## src/rtl/idct4_pipe.sv

```systemverilog
// Three-stage pipelined 4-point HEVC inverse DCT (kernel 64/83/36) with
// rounding shift, signed saturation and a single global valid/ready stall.
module idct4_pipe #(
  parameter int IN_W  = 16,
  parameter int OUT_W = 16,
  parameter int SHIFT = 7
) (
  input  logic                    clk,
  input  logic                    reset,
  input  logic                    in_valid,
  output logic                    in_ready,
  input  logic signed [IN_W-1:0]  s0,
  input  logic signed [IN_W-1:0]  s1,
  input  logic signed [IN_W-1:0]  s2,
  input  logic signed [IN_W-1:0]  s3,
  output logic                    out_valid,
  input  logic                    out_ready,
  output logic signed [OUT_W-1:0] y0,
  output logic signed [OUT_W-1:0] y1,
  output logic signed [OUT_W-1:0] y2,
  output logic signed [OUT_W-1:0] y3,
  output logic [3:0]              out_sat
);

  localparam int IW = IN_W + 10;
  typedef logic signed [IW-1:0] iw_t;

  localparam iw_t C64  = iw_t'(64);
  localparam iw_t C83  = iw_t'(83);
  localparam iw_t C36  = iw_t'(36);
  localparam iw_t RND  = iw_t'(64'sd1 <<< (SHIFT - 1));
  localparam iw_t OMAX = iw_t'((64'sd1 <<< (OUT_W - 1)) - 64'sd1);
  localparam iw_t OMIN = iw_t'(-(64'sd1 <<< (OUT_W - 1)));

  logic adv;
  logic v1, v2;
  iw_t  m64a, m64b, m83_1, m36_1, m83_3, m36_3;
  iw_t  e0, e1, o0, o1;
  iw_t  p0, p1, p2, p3;

  // Returns {clipped, value} for one lane after rounding shift.
  function automatic logic [OUT_W:0] sat_lane(input iw_t v);
    iw_t r;
    r = (v + RND) >>> SHIFT;
    if (r > OMAX)
      sat_lane = {1'b1, OUT_W'(OMAX)};
    else if (r < OMIN)
      sat_lane = {1'b1, OUT_W'(OMIN)};
    else
      sat_lane = {1'b0, OUT_W'(r)};
  endfunction

  assign adv      = ~out_valid | out_ready;
  assign in_ready = adv;

  always_ff @(posedge clk) begin
    if (reset) begin
      v1        <= 1'b0;
      v2        <= 1'b0;
      out_valid <= 1'b0;
    end else if (adv) begin
      v1        <= in_valid;
      v2        <= v1;
      out_valid <= v2;
    end
  end

  // Data registers only load behind a valid beat; bubbles leave them stale.
  always_ff @(posedge clk) begin
    if (adv && in_valid) begin
      m64a  <= iw_t'(s0) * C64;
      m64b  <= iw_t'(s2) * C64;
      m83_1 <= iw_t'(s1) * C83;
      m36_1 <= iw_t'(s1) * C36;
      m83_3 <= iw_t'(s3) * C83;
      m36_3 <= iw_t'(s3) * C36;
    end
  end

  always_comb begin
    e0 = m64a + m64b;
    e1 = m64a - m64b;
    o0 = m83_1 + m36_3;
    o1 = m36_1 - m83_3;
  end

  always_ff @(posedge clk) begin
    if (adv && v1) begin
      p0 <= e0 + o0;
      p1 <= e1 + o1;
      p2 <= e1 - o1;
      p3 <= e0 - o0;
    end
  end

  always_ff @(posedge clk) begin
    if (reset) begin
      y0      <= '0;
      y1      <= '0;
      y2      <= '0;
      y3      <= '0;
      out_sat <= '0;
    end else if (adv && v2) begin
      {out_sat[0], y0} <= sat_lane(p0);
      {out_sat[1], y1} <= sat_lane(p1);
      {out_sat[2], y2} <= sat_lane(p2);
      {out_sat[3], y3} <= sat_lane(p3);
    end
  end

endmodule

```

## config.mk

```make
export PLATFORM = ihp-sg13g2
export DESIGN_NAME = idct4_pipe
export DESIGN_NICKNAME = d
export VERILOG_FILES = /design/src/rtl/idct4_pipe.sv
export SDC_FILE = /design/constraint.sdc
export NUM_CORES = 1
export LEC_CHECK = 0
export BUFFER_PORTS_ARGS = -buffer_cell sg13g2_buf_2
export CAP_MARGIN = 20
export CORE_MARGIN = 20
export CORE_UTILIZATION = 25
export DETAILED_ROUTE_END_ITERATION = 10
export MAX_ROUTING_LAYER = Metal4
export PLACE_DENSITY = 0.48
export SETUP_SLACK_MARGIN = 0.2
export SLEW_MARGIN = 25
export SYNTH_ARGS = -nofsm -noshare
export SYNTH_HDL_FRONTEND = slang
export SYNTH_SLANG_ARGS = --single-unit
```

## constraint.sdc

```tcl
create_clock -name clk -period 4.2 [get_ports clk]
set_clock_uncertainty 0.1 [all_clocks]
set_input_delay 0.21 -clock clk [delete_from_list [all_inputs] [get_ports clk]]
set_output_delay 0.21 -clock clk [all_outputs]
set_load 0.01 [all_outputs]
```

==> results.md, run 1 <==
- Final worst setup slack: 0.5074 ns
- Hold EP: m64b[16]
- WL Metal2: 46,590 um
- Antenna violations before repair: 0
- Critical path data arrival time: 3.75 ns
- Reg2reg start: m64b[6]
- Diodes inserted: 0
- Die width: 455.3 um
- Synthesis Warnings: 1
- DP Worst Slack: 0.3356 ns
- Final-stage net count: 3,712
- Vias: 21,500
- Die height: 455.3 um
- Num rows: 109
- Area grow syn2layout: 9.933%
- Final period util: 0.8792
- Crit path time final: 3.693 ns
- DP HPWL: 77,830 um
- Fillers: 11,870
- Status: complete, no violations
- Setup Viol. Count Final: 0
- Mean Syn Cell Area: 12.87 um^2
- CP required: 4.26 ns
- RSZ-0062 raised after global routing: true
- Mapped Cells: 3,350
- Max-capacitance violation count: 0
- CTS tree: done
- Root buffer cell: buf_16
- Launch point of the worst path: m64b[6]
- Non-Filler Instances: 3,650
- Routed Metal4 length: 1384 um
- Placed instance count: 3,543
- Pins Over Slew Limit: 0
- Critical Path Source Type: flop
- Worst-Margin Slew: 0.6775 ns
- Routed WL: 93,830 um
- Crit end category: flop
- Fin util: 0.2773
- Commonest non-fill, non-tap cells in the layout: 415 x nand2_1, 337 x o21ai_1, 318 x xnor2_1, 298 x nor2_1
- Worst r2r path cells: 19
- Multi-input logic area: 0.02665 mm^2
- Initial Util: 0.2523
- Final TNS setup: 0 ns
- Well tap count: 0
- Number of global-route vias before repair: 22,050
- Total area of sequential cells: 0.01279 mm^2
- CP Class: flop to flop
- Distinct cells, synth: 39
- Crit Path Max Fanout: 6
- R2R setup slack: 0.51 ns
- Worst-Skew Late Latency: 0.28 ns
- Commonest non-fill, non-tap cell in the layout: nand2_1
- Slew headroom: 0.7298
- GRT overflow: 0
- CTS max path bufs: 3
- Wire per inst: 25.71 um
- DIE AREA: 0.2073 mm^2
- Routability cong.: 0.5930
- Max Freq: 270.8 MHz
- Core area: 0.1709 mm^2
- Iteration-0 DRC count of the detailed router: 832
- Mapped Area: 0.04311 mm^2
- Via density per instance: 5.889
- Hold Path Class: input port to flop
- GRT Total Usage: 0.07931
- Hold path start: s2[10]
- Reg2reg end: p2[23]
- Inserted Clock Buffers: 42
- P_leak: 7892 nW
- Seq/Total Area, Yosys: 0.2966
- Hold path depth: 2
- Clock net sink count: 261
- Max-fanout violation count: 0
- Pwr Density: 305.2 mW/mm^2
- Final Hold Viols: 0
- Register bit total from synthesis: 261
- Share of post-route cells with drive strength above 1: 0.05945
- H-tree Lvls: 3
- DRC viols: 0
- Port Buffers: 137
- IO Count: 138
- Clk slew on worst S/H paths: 0.02 ns
- VDD IR-drop max: 17.75 mV
- First-pass detailed-route iteration total: 4
- Global-route wire length before repair: 143,900 um
- Metal3 Wirelength: 45,850 um
- Final ANT Viol Nets: 0
- Largest net degree at the start of global routing: 9
area by class of cell:
| class | count | area share |
|---|---|---|
| inverters | 109 | 0.01256 |
| clock buffers | 50 | 0.04740 |
| repair buffers | 368 | 0.06796 |
| flip-flops and latches | 261 | 0.2698 |
| multi-input cells | 2601 | 0.5623 |
| tie cells | 261 | 0.03997 |
registers in the layout, indices dropped and copies added, names as in the netlist, 18 cells and up:
register,cells
p1,19
p3,19
m36_3,18
p0,19
m36_1,19
m83_3,23
m83_1,22
p2,19
through the flow:
stage | power, mW | instance area, um^2 | hold WS, ns
global route | 15.67 | 47390 | 0.03271
finish | 14.47 | 47390 | 0.07714
detailed placement | 11.91 | 44420 | 0.1839
CTS | 14.52 | 47160 | 0.0004531
global placement | 11.87 | 44420 | 0.1742
floorplan | 10.50 | 45000 | 0.1604
what timing repair did:
item / 4_1_cts / 5_1_grt
endpoints found under the hold margin: 31 / 1
endpoints found under the setup margin: 0 / 9
setup buffers: 0 / 26
hold buffers: 30 / 1
resized for setup: 0 / 2
critical path: stages (launching register included):
cell and delay, ns:
dfrbpq_1 0.22, nor2b_1 0.12, a21oi_1 0.13, a221oi_1 0.18, o21ai_1 0.27, nand3_1 0.24, o21ai_1 0.19, nand3_1 0.23
o21ai_1 0.17, nand3_1 0.21, nand3_1 0.14, nand2_1 0.07, a22oi_1 0.21, nor4_1 0.11, nor4_2 0.22, a22oi_1 0.13
nor4_2 0.24, mux2_1 0.21, xnor2_1 0.10, o21ai_1 0.08
metal layers:
| layer | global-route usage | up-vias | share of wire |
|---|---|---|---|
| Metal1 | - | 11630 | - |
| Metal2 | 0.1292 | 9621 | 0.50 |
| Metal3 | 0.1030 | 244 | 0.49 |
| Metal4 | 0 | 0 | 0.015 |
| Metal5 | - | - | 0 |
cell usage after synthesis:
cell type / n / area, um^2
a21o_1: 50 / 635.0
nor4_2: 8 / 174.2
nand2_1: 415 / 3012
and2_2: 1 / 10.89
or4_1: 11 / 159.7
a21o_2: 1 / 14.52
nand2b_1: 82 / 743.9
or2_1: 53 / 480.8
buf_8: 4 / 94.35
a21oi_2: 2 / 29.03
inv_2: 1 / 7.258
and3_1: 18 / 228.6
nor3_1: 116 / 1052
a21oi_1: 226 / 2050
nor2_1: 298 / 2163
mux2_1: 64 / 1161
nand3_1: 83 / 753.0
buf_4: 21 / 304.8
or3_2: 1 / 14.52
buf_2: 65 / 589.7
a221oi_1: 63 / 914.5
nor2b_1: 61 / 553.4
buf_1: 288 / 2090
nand3b_1: 12 / 152.4
dfrbpq_1: 261 / 12790
or3_1: 18 / 228.6
nor3_2: 4 / 65.32
nand4_1: 38 / 413.7
nor2_2: 1 / 10.89
and2_1: 81 / 734.8
xnor2_1: 318 / 4616
tiehi: 1 / 7.258
xor2_1: 158 / 2293
and4_1: 10 / 145.2
nand2_2: 1 / 10.89
nor4_1: 24 / 261.3
inv_1: 108 / 587.9
a22oi_1: 46 / 499.0
o21ai_1: 337 / 3057
worst max-delay path by stage:
stage,slack [ns],cells past startpoint,end
2_1_floorplan,0.93,26,p2[23]
3_3_place_gp,0.42,19,p2[23]
3_5_place_dp,0.34,19,p2[23]
4_1_cts,0.33,19,p2[23]
5_1_grt,0.18,20,p2[23]
6_report,0.51,19,p2[23]
power by group:
group	total (mW)	internal (mW)	switching, mW
Clock	2.56	1.71	0.842
Combinational	7.20	2.99	4.21
Sequential	4.70	4.25	0.454
cell families after synthesis:
logic type	share of synthesized area
compound gates	0.1670
xor+xnor	0.1603
buf+inv	0.08523
flops	0.2966
mux	0.02694
other cells	0.0001684
simple gates	0.2637
No activity file was read; power rests on OpenSTA's default activity.
==> inputs of run 2 (changes only) <==
CORE_UTILIZATION = 45   (was 25)
PLACE_DENSITY = 0.71   (was 0.48)
==> run 2 against run 1 <==
Against the previous run:
- final area is 0.54% lower
- sequential cell count stayed put
- cell count is 0.49% lower
- first-iteration DRC count is 57% higher
- routed wire length is 11% lower
- die area is 41% lower
- fmax is 0.21% lower
- utilization is 22 points higher
- critical endpoint unchanged
==> results.md, run 2 (synthesis gave the netlist of run 1 again) <==
- Final period util: 0.8811
- Hold path depth: 2
- Core area: 0.09465 mm^2
- First-pass detailed-route iteration total: 5
- Routed WL: 83,470 um
- Iteration-0 DRC count of the detailed router: 1,304
- Die height: 349.5 um
- CTS max path bufs: 3
- Routed Metal4 length: 2679 um
- CP Class: flop to flop
- CP required: 4.24 ns
- Num rows: 81
- Hold Path Class: input port to flop
- GRT Total Usage: 0.1191
- Pwr Density: 303.6 mW/mm^2
- DRC viols: 0
- Area grow syn2layout: 9.344%
- Status: complete, no violations
- Root buffer cell: buf_16
- Wire per inst: 22.98 um
- Worst-Margin Slew: 0.3916 ns
- RSZ-0062 raised after global routing: true
- Via density per instance: 5.930
- Final ANT Viol Nets: 0
- Hold path start: s0[11]
- P_leak: 3190 nW
- Critical path data arrival time: 3.74 ns
- Vias: 21,540
- Pins Over Slew Limit: 0
- Top Registers: m83_3: 23 flops, m83_1: 22 flops
- Bufs and invs on worst path: 0
- WL Metal2: 42,810 um
- Commonest non-fill, non-tap cells in the layout: 415 x nand2_1, 337 x o21ai_1, 318 x xnor2_1, 298 x nor2_1
- Die width: 349.5 um
- Slowest-stage cell, CP: a221oi_1
- H-tree Lvls: 3
- Metal3 Wirelength: 37,980 um
- Slew headroom: 0.8438
- IO Count: 138
- Share of post-route cells with drive strength above 1: 0.05837
- Largest register FFs: 23
- Hold EP: m64a[17]
- GRT overflow: 0
- Routability cong.: 0.6041
- Reg2reg end: p2[23]
- Slowest stage delay, CP: 0.28 ns
- Worst-Skew Late Latency: 0.27 ns
- Final Hold Viols: 0
- Critical Path Source Type: flop
- Max Freq: 270.2 MHz
- Top reg by flops: m83_3
- CTS tree: done
- DP Worst Slack: 0.3970 ns
- Final-stage net count: 3,693
- Number of global-route vias before repair: 21,370
- Initial Util: 0.4555
- Well tap count: 0
- Fillers: 5,666
- Diodes inserted: 0
- Reg2reg start: m83_3[5]
- Delay-heaviest family, CP: simple AND/OR/NAND/NOR gates
- Largest net degree at the start of global routing: 9
- Final worst setup slack: 0.4995 ns
- Global-route wire length before repair: 129,900 um
- Crit end category: flop
- Clk slew on worst S/H paths: 0.02 ns
- Max-capacitance violation count: 0
- Crit Path Max Fanout: 8
- Max-fanout violation count: 0
- Final TNS setup: 0 ns
- R2R setup slack: 0.50 ns
- Crit-path cells: nand2b_1 -> a21o_1 -> nand2_1 -> nor4_2 -> o21ai_1 -> a221oi_1 -> or3_1 -> a21oi_1 -> o21ai_1 -> and2_1 -> nand2_1 -> a22oi_1 -> nor4_1 -> nor4_2 -> a22oi_1 -> nor4_2 -> mux2_1 -> xnor2_1 -> o21ai_1
- DP HPWL: 67,980 um
- Clock net sink count: 261
- Port Buffers: 137
- VDD IR-drop max: 11.45 mV
- DIE AREA: 0.1222 mm^2
- Antenna violations before repair: 0
- Overall power: 14.31 mW
- Worst r2r path cells: 19
- Crit path time final: 3.700 ns
- Commonest non-fill, non-tap cell in the layout: nand2_1
- Inserted Clock Buffers: 42
- Setup Viol. Count Final: 0
[run 2: changes by cell type in the layout (fill, tap and decap cells not counted), sizes merged]
cell | before | now
inv | 109 | 111
buf | 387 | 377
dlygate4sd3 | 31 | 21
[run 2: worst max path at each step]
stage          cells past startpoint  startpoint  slack, ns      to
6_report                          19    m83_3[5]       0.50  p2[23]
5_1_grt                           19    m83_3[5]       0.16  p2[23]
4_1_cts                           19    m36_1[3]       0.37  p2[23]
3_5_place_dp                      19    m36_1[3]       0.40  p2[23]
3_3_place_gp                      19    m36_1[3]       0.54  p2[23]
2_1_floorplan                     26    m83_3[6]       0.93  p2[23]
[run 2: worst reg2reg max path, stage by stage (launching register included)]
cell and delay, ns:
dfrbpq_1 0.23, nand2b_1 0.14, a21o_1 0.17, nand2_1 0.20, nor4_2 0.20, o21ai_1 0.15, a221oi_1 0.28, or3_1 0.25
a21oi_1 0.12, o21ai_1 0.13, and2_1 0.20, nand2_1 0.08, a22oi_1 0.21, nor4_1 0.12, nor4_2 0.22, a22oi_1 0.14
nor4_2 0.23, mux2_1 0.21, xnor2_1 0.10, o21ai_1 0.09
[run 2: area by class of cell]
type / instances / area (um^2) / area share
Multi-Input combinational cell: 2601 / 26650 / 0.5653
Sequential cell: 261 / 12790 / 0.2713
Timing Repair Buffer: 349 / 2979 / 0.06320
Clock buffer: 49 / 2223 / 0.04715
Tie cell: 261 / 1894 / 0.04019
Inverter: 109 / 595.1 / 0.01263
Clock inverter: 2 / 12.70 / 0.0002694
[run 2: repair_timing]
| item | CTS | global route |
|---|---|---|
| resized for setup | 0 | 1 |
| endpoints found under the hold margin | 20 | 1 |
| setup buffers | 0 | 15 |
| hold buffers | 20 | 1 |
| setup endpoints to repair | 0 | 10 |
[run 2: report_power, final]
group | switching, mW | total (mW) | internal [mW]
Combinational | 4.16 | 7.10 | 2.94
Clock | 0.803 | 2.50 | 1.70
Sequential | 0.467 | 4.71 | 4.25
Total | 5.43 | 14.3 | 8.88
[run 2: routing by layer]
metal   part of all wire  vias to the layer above  global-route usage
Metal1                 -                    11590                   -
Metal2              0.51                     9539              0.2057
Metal3              0.46                      405              0.1439
Metal4             0.032                        0            0.001387
Metal5                 0                        -                   -
[run 2: through the flow]
step / instance area (um^2) / cells / utilization / hold WS (ns)
after floorplan: 45000 / 3610 / - / 0.1604
after CTS: 47000 / 3616 / 0.4966 / 0.001645
after global routing: 47140 / 3632 / 0.4980 / 0.0007964
final: 47140 / 3632 / 0.4980 / 0.04018
after global placement: 44440 / 3545 / 0.4695 / 0.1821
after detailed placement: 44440 / 3545 / 0.4695 / 0.1879
